File: config.mk
export PLATFORM = asap7
export DESIGN_NAME = kf_meas_feeder
export DESIGN_NICKNAME = d
export VERILOG_FILES = /design/src/rtl/kf_feed_pkg.sv /design/src/rtl/kf_sync_fifo.sv /design/src/rtl/kf_meas_feeder.sv
export SDC_FILE = /design/constraint.sdc
export NUM_CORES = 1
export LEC_CHECK = 0
export BUFFER_PORTS_ARGS = -buffer_cell BUFx4_ASAP7_75t_R
export CAP_MARGIN = 25
export CORE_UTILIZATION = 30
export CORNER = TC
export CTS_BUF_LIST = BUFx4_ASAP7_75t_R BUFx8_ASAP7_75t_R
export CTS_CLUSTER_DIAMETER = 20
export DETAILED_ROUTE_END_ITERATION = 12
export GPL_TIMING_DRIVEN = 0
export SKIP_CTS_REPAIR_TIMING = 1
export SYNTH_ARGS = -nofsm -noshare
export SYNTH_HDL_FRONTEND = slang
export SYNTH_SLANG_ARGS = --single-unit
export TNS_END_PERCENT = 50
File: constraint.sdc
# times in ps, capacitances in fF
create_clock -name clk -period 800 [get_ports clk]
set_input_delay 160 -clock clk [delete_from_list [all_inputs] [get_ports clk]]
set_output_delay 160 -clock clk [all_outputs]
set_load 2 [all_outputs]
File: src/rtl/kf_feed_pkg.sv
// ============================================================================
// Module : kf_feed_pkg
// Brief  : Shared types and constants for the Kalman measurement feeder.
// Rev    : 1.0  initial release
// ============================================================================
`default_nettype none

package kf_feed_pkg;

  localparam int ITER_W = 16;

  typedef enum logic [1:0] {
    IDLE  = 2'd0,
    ISSUE = 2'd1,
    FEED  = 2'd2,
    DRAIN = 2'd3
  } feed_state_e;

endpackage : kf_feed_pkg

`default_nettype wire

File: src/rtl/kf_sync_fifo.sv
// ============================================================================
// Module : kf_sync_fifo
// Brief  : Single-clock FIFO with explicit occupancy counter; head reads 0 when empty.
// Rev    : 1.0  initial release
// ============================================================================
`default_nettype none

module kf_sync_fifo #(
  parameter int W     = 24,
  parameter int DEPTH = 8,
  parameter int PTRW  = 3
) (
  input  logic            clk,
  input  logic            rst,
  input  logic            push,
  input  logic [W-1:0]    din,
  input  logic            pop,
  output logic [W-1:0]    head,
  output logic            full,
  output logic            empty,
  output logic [PTRW:0]   fill
);

  localparam logic [PTRW:0]   C_DEPTH   = (PTRW+1)'(DEPTH);
  localparam logic [PTRW:0]   C_CNT_ONE = (PTRW+1)'(1);
  localparam logic [PTRW-1:0] C_PTR_ONE = PTRW'(1);

  logic [PTRW-1:0] wr_ptr_q, wr_ptr_d;
  logic [PTRW-1:0] rd_ptr_q, rd_ptr_d;
  logic [PTRW:0]   cnt_q, cnt_d;
  logic [W-1:0]    mem_q [DEPTH];
  logic [W-1:0]    mem_d [DEPTH];

  logic do_push;
  logic do_pop;

  assign full    = (cnt_q == C_DEPTH);
  assign empty   = (cnt_q == '0);
  assign fill    = cnt_q;
  assign do_push = push && !full;
  assign do_pop  = pop && !empty;
  assign head    = empty ? '0 : mem_q[rd_ptr_q];

  always_comb begin
    wr_ptr_d = wr_ptr_q;
    rd_ptr_d = rd_ptr_q;
    cnt_d    = cnt_q;
    if (do_push) wr_ptr_d = wr_ptr_q + C_PTR_ONE;
    if (do_pop)  rd_ptr_d = rd_ptr_q + C_PTR_ONE;
    case ({do_push, do_pop})
      2'b10:   cnt_d = cnt_q + C_CNT_ONE;
      2'b01:   cnt_d = cnt_q - C_CNT_ONE;
      default: cnt_d = cnt_q;
    endcase
  end

  always_comb begin
    mem_d = mem_q;
    if (do_push) mem_d[wr_ptr_q] = din;
  end

  always_ff @(posedge clk or posedge rst) begin
    if (rst) begin
      wr_ptr_q <= '0;
      rd_ptr_q <= '0;
      cnt_q    <= '0;
    end else begin
      wr_ptr_q <= wr_ptr_d;
      rd_ptr_q <= rd_ptr_d;
      cnt_q    <= cnt_d;
    end
  end

  // Storage needs no reset: the counter alone decides what is valid.
  always_ff @(posedge clk) begin
    mem_q <= mem_d;
  end

endmodule : kf_sync_fifo

`default_nettype wire

File: src/rtl/kf_meas_feeder.sv
// ============================================================================
// Module : kf_meas_feeder
// Brief  : Buffers sensor words and feeds one measurement set per filter iteration.
// Rev    : 1.0  initial release
// ============================================================================
`default_nettype none

module kf_meas_feeder
  import kf_feed_pkg::*;
#(
  parameter int W     = 24,
  parameter int DEPTH = 8,
  parameter int PTRW  = 3,
  parameter int NMEAS = 2
) (
  input  logic              clk,
  input  logic              rst,
  input  logic              s_valid,
  input  logic [W-1:0]      s_data,
  output logic              s_ready,
  input  logic              kf_ready,
  input  logic              kf_take,
  output logic              kf_start,
  output logic [W-1:0]      kf_data,
  output logic              busy,
  output logic [PTRW:0]     fill,
  output logic [ITER_W-1:0] iter_cnt,
  output logic              err_underflow,
  output logic              err_extra_take,
  input  logic              clr_err
);

  localparam logic [PTRW:0] C_NMEAS   = (PTRW+1)'(NMEAS);
  localparam logic [PTRW:0] C_CNT_ONE = (PTRW+1)'(1);

  feed_state_e       state_q;
  logic              kf_start_q;
  logic              guard_q;
  logic [PTRW:0]     take_cnt_q;
  logic [PTRW:0]     take_cnt_nxt;
  logic [ITER_W-1:0] iter_cnt_q, iter_cnt_d;
  logic              err_under_q, err_under_d;
  logic              err_extra_q, err_extra_d;

  logic full;
  logic empty;
  logic push;
  logic pop;
  logic in_feed;
  logic take_outside;
  logic take_empty;
  logic iter_done;

  assign s_ready      = !full;
  assign push         = s_valid && !full;
  assign in_feed      = (state_q == FEED);
  assign pop          = kf_take && in_feed && !empty;
  assign take_outside = kf_take && !in_feed;
  assign take_empty   = kf_take && in_feed && empty;
  // The first DRAIN cycle ignores kf_ready so a stale ready cannot end the iteration.
  assign iter_done    = (state_q == DRAIN) && !guard_q && kf_ready;
  assign take_cnt_nxt = take_cnt_q + C_CNT_ONE;

  kf_sync_fifo #(
    .W     (W),
    .DEPTH (DEPTH),
    .PTRW  (PTRW)
  ) u_fifo (
    .clk   (clk),
    .rst   (rst),
    .push  (push),
    .din   (s_data),
    .pop   (pop),
    .head  (kf_data),
    .full  (full),
    .empty (empty),
    .fill  (fill)
  );

  always_ff @(posedge clk or posedge rst) begin
    if (rst) begin
      state_q    <= IDLE;
      kf_start_q <= 1'b0;
      guard_q    <= 1'b0;
      take_cnt_q <= '0;
    end else begin
      kf_start_q <= 1'b0;
      case (state_q)
        IDLE: begin
          if ((fill >= C_NMEAS) && kf_ready) begin
            state_q    <= ISSUE;
            kf_start_q <= 1'b1;
          end
        end
        ISSUE: begin
          take_cnt_q <= '0;
          state_q    <= FEED;
        end
        FEED: begin
          if (kf_take) begin
            take_cnt_q <= take_cnt_nxt;
            if (take_cnt_nxt == C_NMEAS) begin
              state_q <= DRAIN;
              guard_q <= 1'b1;
            end
          end
        end
        DRAIN: begin
          guard_q <= 1'b0;
          if (!guard_q && kf_ready) state_q <= IDLE;
        end
        default: state_q <= IDLE;
      endcase
    end
  end

  // A new error in the same cycle as clr_err keeps the flag set.
  always_comb begin
    iter_cnt_d  = iter_cnt_q;
    err_under_d = err_under_q;
    err_extra_d = err_extra_q;
    if (iter_done)    iter_cnt_d  = iter_cnt_q + ITER_W'(1);
    if (clr_err)      err_under_d = 1'b0;
    if (clr_err)      err_extra_d = 1'b0;
    if (take_empty)   err_under_d = 1'b1;
    if (take_outside) err_extra_d = 1'b1;
  end

  always_ff @(posedge clk or posedge rst) begin
    if (rst) begin
      iter_cnt_q  <= '0;
      err_under_q <= 1'b0;
      err_extra_q <= 1'b0;
    end else begin
      iter_cnt_q  <= iter_cnt_d;
      err_under_q <= err_under_d;
      err_extra_q <= err_extra_d;
    end
  end

  assign kf_start       = kf_start_q;
  assign busy           = (state_q != IDLE);
  assign iter_cnt       = iter_cnt_q;
  assign err_underflow  = err_under_q;
  assign err_extra_take = err_extra_q;

endmodule : kf_meas_feeder

`default_nettype wire

* After elaboration in Yosys (flattened, before gate mapping)
Cells that the tools add are included.
** Cells by class
- Add/sub/neg operators :: 6
- Bitwise operators :: 2
- Reductions and logical operators :: 27
- Mux-type cells :: 23
- Eq/ne operators :: 11
- Magnitude comparators :: 4
** Operator list (count)
- $bwmux W192 :: 1
- $mux W24 :: 4
- $bmux W24 S3 :: 1
- $demux W24 S3 :: 1
- $add A16 B1 Y16 const B :: 1
- $pmux W4 S2 :: 2
- $logic_and A1 B1 Y1 :: 12
- $reduce_bool A2 Y1 :: 6
- $add A4 B1 Y4 const B :: 2
- $ge A4 B4 Y1 const B :: 2
- $mux W2 :: 4
- $not A3 Y4 :: 2
- $pmux W2 S4 :: 1
- $mux W1 :: 7
- $add A3 B1 Y3 const B :: 2
- $eq A2 B2 Y1 const B :: 3
- $eq A2 B1 Y1 const B :: 2
- $eq A4 B2 Y1 const B :: 1
- $eq A4 B4 Y1 const B :: 1
- $ge A4 B2 Y1 const B :: 1
- $logic_not A1 Y1 :: 4
- $logic_not A4 Y1 :: 1
- $lt A4 B1 Y1 const B :: 1
- $mux W4 :: 1
- 8 further kinds :: 10
** Storage, ports and cells
- Bits of input ports :: 30
- Output and inout port bits :: 49
- Logic and storage cells :: 91
- Flip-flop bits (word level) :: 228

* Longest topological paths before layout
Gate-level depths: netlist (run 1).
- Depth in word-level cells :: 6
- Depth in mapped cells :: 8
- Mapped depth without buffers :: 7

* Modules after synthesis
A second synthesis (run 1) with hierarchy kept.
** Second synthesis, totals
- Cells, all modules :: 1268
- Area, all modules :: 162.990 um^2
** Modules (own cells, without submodules)
- kf_sync_fifo :: instances 1, area an instance 143.875 um^2, cells each 1140
- kf_meas_feeder :: instances 1, area an instance 19.114 um^2, cells each 128

* Worst setup path after synthesis (run 1)
No wires, ideal clock.
- Kind :: register -> output
- Start :: register u_fifo.rd_ptr_q[0]
- End :: output port kf_data[23]
- Arrival time :: 243.1 ps
- Setup slack :: 396.9 ps
- Buffers on the path :: 3
- Cell stages (with the launch flop) :: 8
- Data required time :: 640.0 ps
- Cell sequence :: DFFASRHQNx1 -> BUFx2 -> BUFx2 -> BUFx2 -> NAND2x1 -> OA211x2 -> OR3x1 -> AND3x1
** On the way
- Word-level cells in the longest chain between the ends :: 5
** Ends and longest elaborated chain
- start, declared :: line kf_sync_fifo.sv:29 : logic [PTRW-1:0] rd_ptr_q, rd_ptr_d;
- start signal, assigned :: line kf_sync_fifo.sv:69 : rd_ptr_q <= rd_ptr_d;
- $not A3 Y4 (not written as such) :: line kf_sync_fifo.sv:42 : assign head = empty ? '0 : mem_q[rd_ptr_q];
- $bmux W24 S3 :: line kf_sync_fifo.sv:42
- $mux W24 (not written as such) (2 in a row) :: line kf_sync_fifo.sv:42
- $mux W24 :: line kf_sync_fifo.sv:42
- end, declared :: line kf_meas_feeder.sv:24 : output logic [W-1:0] kf_data,
No other way between the ends. The select of a mux whose other input is x is not followed.

* Worst setup path in the final report (run 1)
- Start :: register u_fifo.rd_ptr_q[0]
- End :: output port kf_data[6]
The elaborated chain is that of the path after synthesis.

==> results.cfg, run 1 <==
[critical_path]
critPathLaunchType = flip-flop
arrival_ps = 388
crit_type = flip-flop to primary output
r2r_slack_ps = 462
cp-startpoint = u_fifo.rd_ptr_q[0]
cp-endpoint = kf_data[6]
reg2reg_depth = 7
worstPathMaxFanout = 10
cp-end-kind = primary output
rr_startpoint = u_fifo.fill[2]
critPathRequiredTime_ps = 640
r2r_end = u_fifo.mem_q[90]

[route]
top_layer = M5
vias_per_cell = 7.11
final_antenna_net_count = 0
drt-m2-wl_mm = 1.62
vias = 10900
wl_m4_um = 285
wire_per_inst_um = 2.44
wl_m3_mm = 1.70
firstDrtPassIters = 4
drc_errors = 0
drt-total-wl_mm = 3.74
drtIter0Drc = 210

[sta]
finalCritPeriodShare_pct = 68.5
grt_setup_unrepaired = no
relSlewSlack_pct = 60.2
finalSetupViolCount = 0
fin_skew_ps = 5.90
tightest_slew_ps = 127
min_period_ps = 548
hold_viol = 0
fin_setup_tns_ps = 0
maxSlewViolCount = 0
fmax_mhz = 1830
worst_slack_ps = 252

[cells_and_area]
areaGrowthSynthToFinish_pct = 14.6
nFillCells = 2390
multiInputGateArea_sq_um = 71.7
n_antenna_cell = 0
final_nets = 1379
drive_above_1_share_pct = 26.0
ff_latch_area_sq_um = 69.6
post-route-util_pct = 34.8

[run]
cap_violations = 0

[synthesis]
yosysTopAreaCellShare_pct = 36.5
yosys.cell_count.top_type = AO21x1
ys_top_cells_by_count = 199 x AO21x1, 195 x NOR2x1, 192 x DFFHQNx1
syn_area_sq_um = 153
synth-async-reset-ratio_pct = 15.8
yosysWarnings = 1
yosys.area.top_type = DFFHQNx1
ys_ff_latch = 228
syn_inst = 1203
synth_cell_type_count = 30
ys_seq_area_share_pct = 45.4
syn_avg_cell_area_sq_um = 0.128
synthTopCellsByArea = DFFHQNx1 36%, AO21x1 11%, NOR2x1 11%, DFFASRHQNx1 8.9%, OA211x2 7.6%
synth_ff_type = DFFHQNx1

[power]
p_per_area_nw_per_um2 = 11500
p_leak_nw = 138
pwr-share-seq_pct = 37.9
power_switching_mw = 0.697
p_clk_share_pct = 14.9
ir_drop_mv = 2.36
swShare_pct = 34.3
p_int_mw = 1.33
power_frac_comb_pct = 47.3
p_total_mw = 2.03

[floorplanning]
num_rows = 83
core_sq_um = 506
die_x_um = 24.6
io_pins = 79
initial_core_util_pct = 30.3
die_h_um = 24.6
die_area_sq_um = 606

[global_route]
grt_pass1_wl_mm = 5.55
overflow = 0
grt_usage_pct = 7.27
grt_max_degree = 16
grt_pass1_vias = 9774

[clock_network]
cts-root-buf = BUFx8
clk_pin_slew_ps = 16
h-tree-depth = 1
insertion_delay_ps = 85
cts_buffers = 28
cts_tree = built
cts.sinks = 228
cts_buffer_depth = 3

[outcome]
status = finished, final reports clean

[placed_design]
port_buffers = 78
place.gp.congestion = 0.565
hpwl_mm = 2.60
place_ws_ps = 344

[hold_path]
hold_path_class = flip-flop to flip-flop
==> cells in the final DEF (no fill, tap or decap), drive strengths merged, types with 3 or more instances in the layout <==
master / instances
AND2: 9
AND3: 32
AND4: 7
AO21: 199
AO32: 3
BUF: 211
DFFASRHQN: 36
DFFHQN: 192
INV: 137
NAND2: 105
NOR2: 195
OA21: 6
OA211: 100
OAI21: 5
OR2: 4
OR3: 53
OR4: 8
OR5: 5
TIEHI: 36
XNOR2: 20
==> worst max-delay path: stages, from the launching register on <==
cell and delay, ps:
DFFASRHQNx1 56, BUFx2 26, BUFx2 33, BUFx2 51
NAND2x1 13, OA211x2 39, OR3x1 32, AND3x1 20
BUFx4 27
==> power groups by stage <==
stage	clock network [mW]	registers (mW)	logic, mW
finish	0.302	0.769	0.960
global route	0.318	0.779	1.01
CTS	0.306	0.769	0.965
detailed placement	0	0.778	0.960
global placement	0	0.778	0.956
floorplan	0	0.766	0.759
==> how the worst min path moves through the flow <==
stage / start / endpoint / cells after the start
after floorplan: u_fifo.mem_q[104] / u_fifo.mem_q[104] / 2
after global placement: iter_cnt[15] / iter_cnt[15] / 2
after detailed placement: u_fifo.mem_q[104] / u_fifo.mem_q[104] / 2
after CTS: iter_cnt[15] / iter_cnt[15] / 2
after global routing: u_fifo.mem_q[104] / u_fifo.mem_q[104] / 2
final: iter_cnt[15] / iter_cnt[15] / 2
==> final cells by class <==
cell class,count,share of cell area (%)
sequential,228,39.6
multi-input combinational,757,40.8
tie,36,0.895
clock buffer,48,4.28
timing repair buffer,80,4.72
buffer,83,3.53
tap,166,2.75
clock inverter,3,0.108
inverter,134,3.33
==> per-layer routing <==
| layer | up-vias | track usage (%) |
|---|---|---|
| M2 | 6069 | 18.1 |
| M7 | - | 0 |
| M4 | 94 | 1.86 |
| M3 | 533 | 13.9 |
| M5 | 0 | 1.71 |
| M1 | 4217 | - |
| M6 | 0 | 0 |
==> per-stage QoR <==
step	hold WS (ps)	cells	instance area (sq um)
finish	66.6	1535	176
detailed placement	67.5	1484	168
CTS	67.2	1535	176
floorplan	65.8	1238	155
global route	70.6	1535	176
global placement	65.9	1482	168
==> kinds of logic (layout without fill, tap and decap cells) <==
logic type	after synthesis	after routing	synth area share (%)
flops	228	228	45.4
other cells	1	36	0.0285
xor+xnor	21	21	2.20
buf+inv	217	348	7.86
compound gates	314	314	20.0
simple gates	421	421	24.4
fa+ha+maj	1	1	0.133
==> registers in the layout (all words and copies together), names as in the netlist <==
register,flops
kf_start,1
take_cnt_q,4
u_fifo.rd_ptr_q,3
err_extra_take,1
iter_cnt,16
u_fifo.fill,4
state_q,2
u_fifo.wr_ptr_q,3
err_underflow,1
u_fifo.mem_q,192
guard_q,1
No activity file was read; power rests on OpenSTA's default activity.
==> run 2: changes to the inputs <==
Settings changed: ABC_AREA set to 1.
Clock period 800 ps to 490 ps, I/O delays scaled along.
==> run 2 against run 1 <==
  * Sequential share of layout area decreased by 1.4 points
  * Synthesized cell count decreased by 1.9%
  * Sequential power up 60%
  * Clock power is 68% higher
  * Die area increased by 4.9%
  * Area after synthesis is 5.3% higher
  * Largest cell class unchanged
  * Critical endpoint is now kf_data[12]
==> results.cfg, run 2 <==
[outcome]
status = finished, final reports clean

[route]
final_antenna_net_count = 0
drt-total-wl_mm = 3.68
wire_per_inst_um = 2.46
vias = 10700
vias_per_cell = 7.14
drc_errors = 0
drtIter0Drc = 144
firstDrtPassIters = 4

[synthesis]
synth_comb_area_leader = compound AO/OA/AOI/OAI gates
syn_inst = 1180
synth_compound_gate_area_share_pct = 27.0
synthSimpleGateAreaFrac_pct = 19.7
yosys.area.top_type = DFFHQNx1
yosysTopAreaCellShare_pct = 34.6
ys_ff_latch = 228
synthTopCellsByArea = DFFHQNx1 35%, OAI21x1 12%, AO21x1 12%, NAND2x1 11%, DFFASRHQNx1 8.4%
syn_avg_cell_area_sq_um = 0.137
ys_top_cells_by_count = 222 x AO21x1, 210 x NAND2x1, 192 x DFFHQNx1
yosysWarnings = 1
synth_ff_type = DFFHQNx1
ys_seq_area_share_pct = 43.1
synth-async-reset-ratio_pct = 15.8
yosys.cell_count.top_type = AO21x1
synth_cell_type_count = 36
synth_xor_area_share_pct = 1.79
syn_area_sq_um = 162
synthAdderAreaFrac_pct = 0.126

[critical_path]
cpMaxStageDelayCell = DFFASRHQNx1
reg2reg_depth = 11
arrival_ps = 375
crit_family = buffers and inverters
crit_type = flip-flop to primary output
worstPathMaxFanout = 10
rr_startpoint = state_q[0]
cp-startpoint = u_fifo.rd_ptr_q[0]
cp.depth = 8
critPathRequiredTime_ps = 392
cp-end-kind = primary output
crit_top_cell = BUFx2
critPathBufInv = 5
critPathLaunchType = flip-flop
slowest_delay_ps = 56
cp_cell_sequence = BUFx2 -> INVx2 -> BUFx3 -> BUFx2 -> AO21x1 -> AND3x1 -> NOR2x1 -> BUFx4
r2r_slack_ps = 115

[cells_and_area]
final_nets = 1333
post-route-util_pct = 34.3
n_antenna_cell = 0
areaGrowthSynthToFinish_pct = 12.7
most-common-layout-cells = 222 x AO21x1, 210 x NAND2x1, 192 x DFFHQNx1
drive_above_1_share_pct = 21.3
layout_commonest_cell = AO21x1
largest_register_ff_count = 192
largest_register = u_fifo.mem_q

[sta]
min_period_ps = 473
hold_viol = 0
tightest_slew_ps = 116
fmax_mhz = 2110
fin_skew_ps = 3.89
finalCritPeriodShare_pct = 96.5
grt_setup_unrepaired = no
fin_setup_tns_ps = 0
finalSetupViolCount = 0
relSlewSlack_pct = 63.6
maxSlewViolCount = 0

[power]
p_leak_nw = 155
p_per_area_nw_per_um2 = 17900
ir_drop_mv = 5.34

[clock_network]
cts-root-buf = BUFx8
cts_tree = built
clk_pin_slew_ps = 16
insertion_delay_ps = 85
cts.sinks = 228
cts_buffer_depth = 3
cts_buffers = 29
h-tree-depth = 1

[floorplanning]
initial_core_util_pct = 30.4
core_sq_um = 532
die_area_sq_um = 636
io_pins = 79
die_x_um = 25.2
die_h_um = 25.2
num_rows = 85

[global_route]
grt_pass1_wl_mm = 5.49
overflow = 0
busiest_layer = M2
grt_pass1_vias = 9676
grtUsagem2_pct = 16.2
grt_usage_pct = 6.87
grtUsagem4_pct = 2.12
grt_max_degree = 16
use_m3_pct = 13.8

[placed_design]
hpwl_mm = 2.67
port_buffers = 54
place.gp.congestion = 0.560

[hold_path]
hold_depth = 3
hold_path_class = input port to flip-flop
hold_start = kf_ready

[run]
cap_violations = 0
==> run 2: cell types whose count changed in the layout (fill, tap and decap cells not counted), sizes merged, moves of 6 or more <==
| cell | change |
|---|---|
| XNOR2 | -19 |
| OA21 | +21 |
| AO21 | +23 |
| OA211 | -100 |
| OAI21 | +167 |
| OR4 | -7 |
| NAND2 | +111 |
| AND4 | -6 |
| AOI21 | +7 |
| INV | -85 |
| NOR2 | -110 |
| OR3 | -52 |
| XOR2 | +16 |
==> run 2: area by class of cell <==
| class | instances | area (sq um) |
|---|---|---|
| buffer | 104 | 11.2 |
| clock buffer | 51 | 7.83 |
| clock inverter | 3 | 0.190 |
| fill | 2515 | 350 |
| inverter | 49 | 2.32 |
| multi-input combinational | 798 | 78.5 |
| sequential | 228 | 69.6 |
| tap | 170 | 4.96 |
| tie | 36 | 1.57 |
| timing repair buffer | 56 | 5.86 |
==> run 2: per-layer routing <==
layer / part of all wire (%) / wire length, um / up-vias
M1: - / - / 4094
M2: 42 / 1540 / 6013
M3: 47 / 1750 / 480
M4: 8.1 / 299 / 82
M5: 2.6 / 94 / 0
M6: 0 / 0 / 0
M7: 0 / 0 / -
==> run 2: through the flow <==
step           total power [mW]  std cells  worst slack [ps]  area, sq um  hold slack [ps]
6_report                   3.26       1495              17.2          182             43.6
5_1_grt                    3.39       1495              1.48          182             37.3
4_1_cts                    3.29       1495             -12.7          182             38.5
3_5_place_dp               2.79       1441              81.5          174             50.9
3_3_place_gp               2.77       1439              84.6          174             50.3
2_1_floorplan              2.45       1215               143          163             49.3
==> run 2: worst paths after layout <==
path,endpoint
setup / recovery,kf_data[12]
hold / removal,kf_start
setup reg to reg,u_fifo.fill[2]
hold reg to reg,u_fifo.mem_q[190]
max in group asynchronous,take_cnt_q[1]
min in group asynchronous,iter_cnt[14]
==> run 2: worst reg2reg max path, delay by kind of cell, from the launching register on <==
family	cells	stage delay [ps]
AND/OR/NAND/NOR	6	146
flip-flops	1	81
buffers and inverters	3	66
adder cells (fa/ha/maj)	1	49
AO/OA/AOI/OAI	1	15
==> run 2: cell families (layout without fill, tap and decap cells) <==
group / count (synthesis) / count (layout)
AO/OA/AOI/OAI: 432 / 432
AND/OR/NAND/NOR: 347 / 347
flip-flops: 228 / 228
buffers and inverters: 153 / 263
XOR/XNOR: 18 / 18
adder cells (fa/ha/maj): 1 / 1
other: 1 / 36
==> run 2: power breakdown <==
group	switching [mW]	internal (mW)	total [mW]
clock network	0.203	0.302	0.506
registers	0.200	1.03	1.23
logic	0.773	0.753	1.53
==> run 3: changes to the inputs <==
Settings changed: SYNTH_HIERARCHICAL set to 1, SYNTH_MINIMUM_KEEP_SIZE set to 0.
==> run 3 against run 2 <==
  * Combinational power increased by 37%
  * Die area grew 10%
  * Critical path depth did not move
  * Via count is 29% higher
  * Clock skew grew 1.5 ps
  * Power grew 16%
  * Cell area grew 11%
  * Maximum frequency shrank 0.75%
  * Non-clock buffer count grew 54
  * Clock power is 5.5% lower
  * Global-route usage is 1.5 points higher
  * Critical path type unchanged
  * Highest routed layer unchanged
==> results.cfg, run 3 <==
[hold_path]
hold_depth = 2
whs_endpoint = err_extra_take
hold_path_class = input port to flip-flop
hold_start = clr_err

[critical_path]
crit_type = flip-flop to primary output
critPathRequiredTime_ps = 392
cpMaxStageDelayCell = DFFASRHQNx1
worstPathMaxFanout = 10
r2r_end = u_fifo/fill[2]
rr_startpoint = state_q[0]
critPathLaunchType = flip-flop
r2r_slack_ps = 72
cp_cell_sequence = BUFx2 -> INVx2 -> BUFx2 -> BUFx2 -> AO21x1 -> AO21x1 -> AOI21x1 -> BUFx4
reg2reg_depth = 13
crit_top_cell = BUFx2
cp-end-kind = primary output
arrival_ps = 378
slowest_delay_ps = 54
crit_family = buffers and inverters
critPathBufInv = 5

[synthesis]
synth_ff_type = DFFHQNx1
synth_comb_area_leader = simple AND/OR/NAND/NOR gates
synth_cell_type_count = 32
syn_area_sq_um = 179
ys_ff_latch = 228
synthAdderAreaFrac_pct = 0.114
synth_xor_area_share_pct = 1.72
yosysWarnings = 33
synth-async-reset-ratio_pct = 15.8
yosysTopAreaCellShare_pct = 31.2
yosys.cell_count.top_type = AO21x1
syn_inst = 1438
ys_top_cells_by_count = 313 x AO21x1, 216 x NAND2x1, 192 x DFFHQNx1
synthTopCellsByArea = DFFHQNx1 31%, AO21x1 15%, NAND2x1 11%, OR4x1 8.3%, DFFASRHQNx1 7.6%
synth_compound_gate_area_share_pct = 24.8
syn_avg_cell_area_sq_um = 0.125
ys_seq_area_share_pct = 38.8
yosys.area.top_type = DFFHQNx1
synthSimpleGateAreaFrac_pct = 27.0

[sta]
fin_setup_tns_ps = 0
tightest_slew_ps = 234
min_period_ps = 476
fmax_mhz = 2100
holdWs_ps = 27.6
maxSlewViolCount = 0
grt_setup_unrepaired = yes
finalCritPeriodShare_pct = 97.2
fin_skew_ps = 5.40
relSlewSlack_pct = 27.0
finalSetupViolCount = 0
hold_viol = 0

[floorplanning]
io_pins = 79
core_sq_um = 593
die_x_um = 26.5
die_area_sq_um = 700
die_h_um = 26.5
num_rows = 90
initial_core_util_pct = 30.2

[power]
power_frac_comb_pct = 55.2
swShare_pct = 40.4
p_per_area_nw_per_um2 = 18700
power_switching_mw = 1.52
p_clk_share_pct = 12.7
ir_drop_mv = 4.44
pwr-share-seq_pct = 32.1
p_leak_nw = 154
p_int_mw = 2.25

[global_route]
grt_max_degree = 27
grt_pass1_vias = 12600
overflow = 0
grt_usage_pct = 8.41
grt_pass1_wl_mm = 7.35

[placed_design]
port_buffers = 78
hpwl_mm = 3.73
place.gp.congestion = 0.599

[route]
vias = 13800
firstDrtPassIters = 4
drtIter0Drc = 306
vias_per_cell = 7.75
drc_errors = 0
wire_per_inst_um = 2.82
drt-total-wl_mm = 5.02
final_antenna_net_count = 0

[cells_and_area]
layout_commonest_cell = AO21x1
areaGrowthSynthToFinish_pct = 12.4
largest_register_ff_count = 192
largest_register = u_fifo/mem_q
final_nets = 1615
n_antenna_cell = 0
most-common-layout-cells = 313 x AO21x1, 215 x NAND2x1, 192 x DFFHQNx1
drive_above_1_share_pct = 24.1

[clock_network]
insertion_delay_ps = 86
cts-root-buf = BUFx8
cts_tree = built
clk_pin_slew_ps = 16
cts_buffers = 30
cts_buffer_depth = 3
h-tree-depth = 1
cts.sinks = 228

[outcome]
status = finished, final reports clean

[run]
cap_violations = 0
==> run 3: changes by cell type after synthesis, moves of 52 or more <==
| cell | delta |
|---|---|
| OAI21x1 | -116 |
| NOR2x1 | -61 |
| OR3x1 | +52 |
| OR4x1 | +144 |
| AO21x1 | +91 |
| BUFx2 | +55 |
| AOI21x1 | +52 |
==> run 3: logic make-up after synthesis <==
family                   Yosys count
adder cells (fa/ha/maj)            1
other                              2
AND/OR/NAND/NOR                  515
buffers and inverters            211
flip-flops                       228
XOR/XNOR                          19
AO/OA/AOI/OAI                    462
==> run 3: how the worst max path moves through the flow <==
stage,slack (ps),from,cells after the start,to
after floorplan,94,u_fifo/fill[0],12,u_fifo/fill[2]
after global placement,57,u_fifo/fill[0],12,u_fifo/fill[2]
after detailed placement,55,u_fifo/fill[0],12,u_fifo/fill[2]
after CTS,-5,u_fifo/fill[0],7,kf_data[13]
after global routing,-0.1,u_fifo/rd_ptr_q[0],8,kf_data[4]
final,14,u_fifo/rd_ptr_q[0],8,kf_data[11]
==> run 3: stage by stage <==
stage | std cells | instance area (sq um) | power (mW) | setup slack, ps | utilization, %
global placement | 1730 | 194 | 3.28 | 56.6 | 32.7
CTS | 1777 | 201 | 3.77 | -5.46 | 33.9
detailed placement | 1730 | 194 | 3.30 | 55.2 | 32.7
finish | 1779 | 202 | 3.78 | 13.6 | 34.0
global route | 1779 | 202 | 3.90 | -0.107 | 34.0
floorplan | 1472 | 181 | 2.85 | 93.6 | -
==> run 3: layer usage <==
layer,routed length [um],track usage (%),vias up
M7,0,0,-
M6,0,0,0
M5,113,1.59,0
M4,456,1.68,127
M3,2540,17.9,778
M2,1920,19.4,7690
M1,-,-,5189
==> run 3: cell type report <==
class | instances | area [sq um]
fill | 2851 | 391
multi-input combinational | 997 | 96.3
sequential | 228 | 69.6
buffer | 134 | 10.0
timing repair buffer | 80 | 8.14
clock buffer | 42 | 6.91
tap | 180 | 5.25
inverter | 77 | 3.50
tie | 36 | 1.57
clock inverter | 5 | 0.321
==> run 3: power groups by stage <==
stage	logic, mW	clock network, mW	registers [mW]
detailed placement	2.07	0	1.23
CTS	2.07	0.482	1.21
global placement	2.05	0	1.23
finish	2.09	0.478	1.21
global route	2.17	0.501	1.23
floorplan	1.65	0	1.20
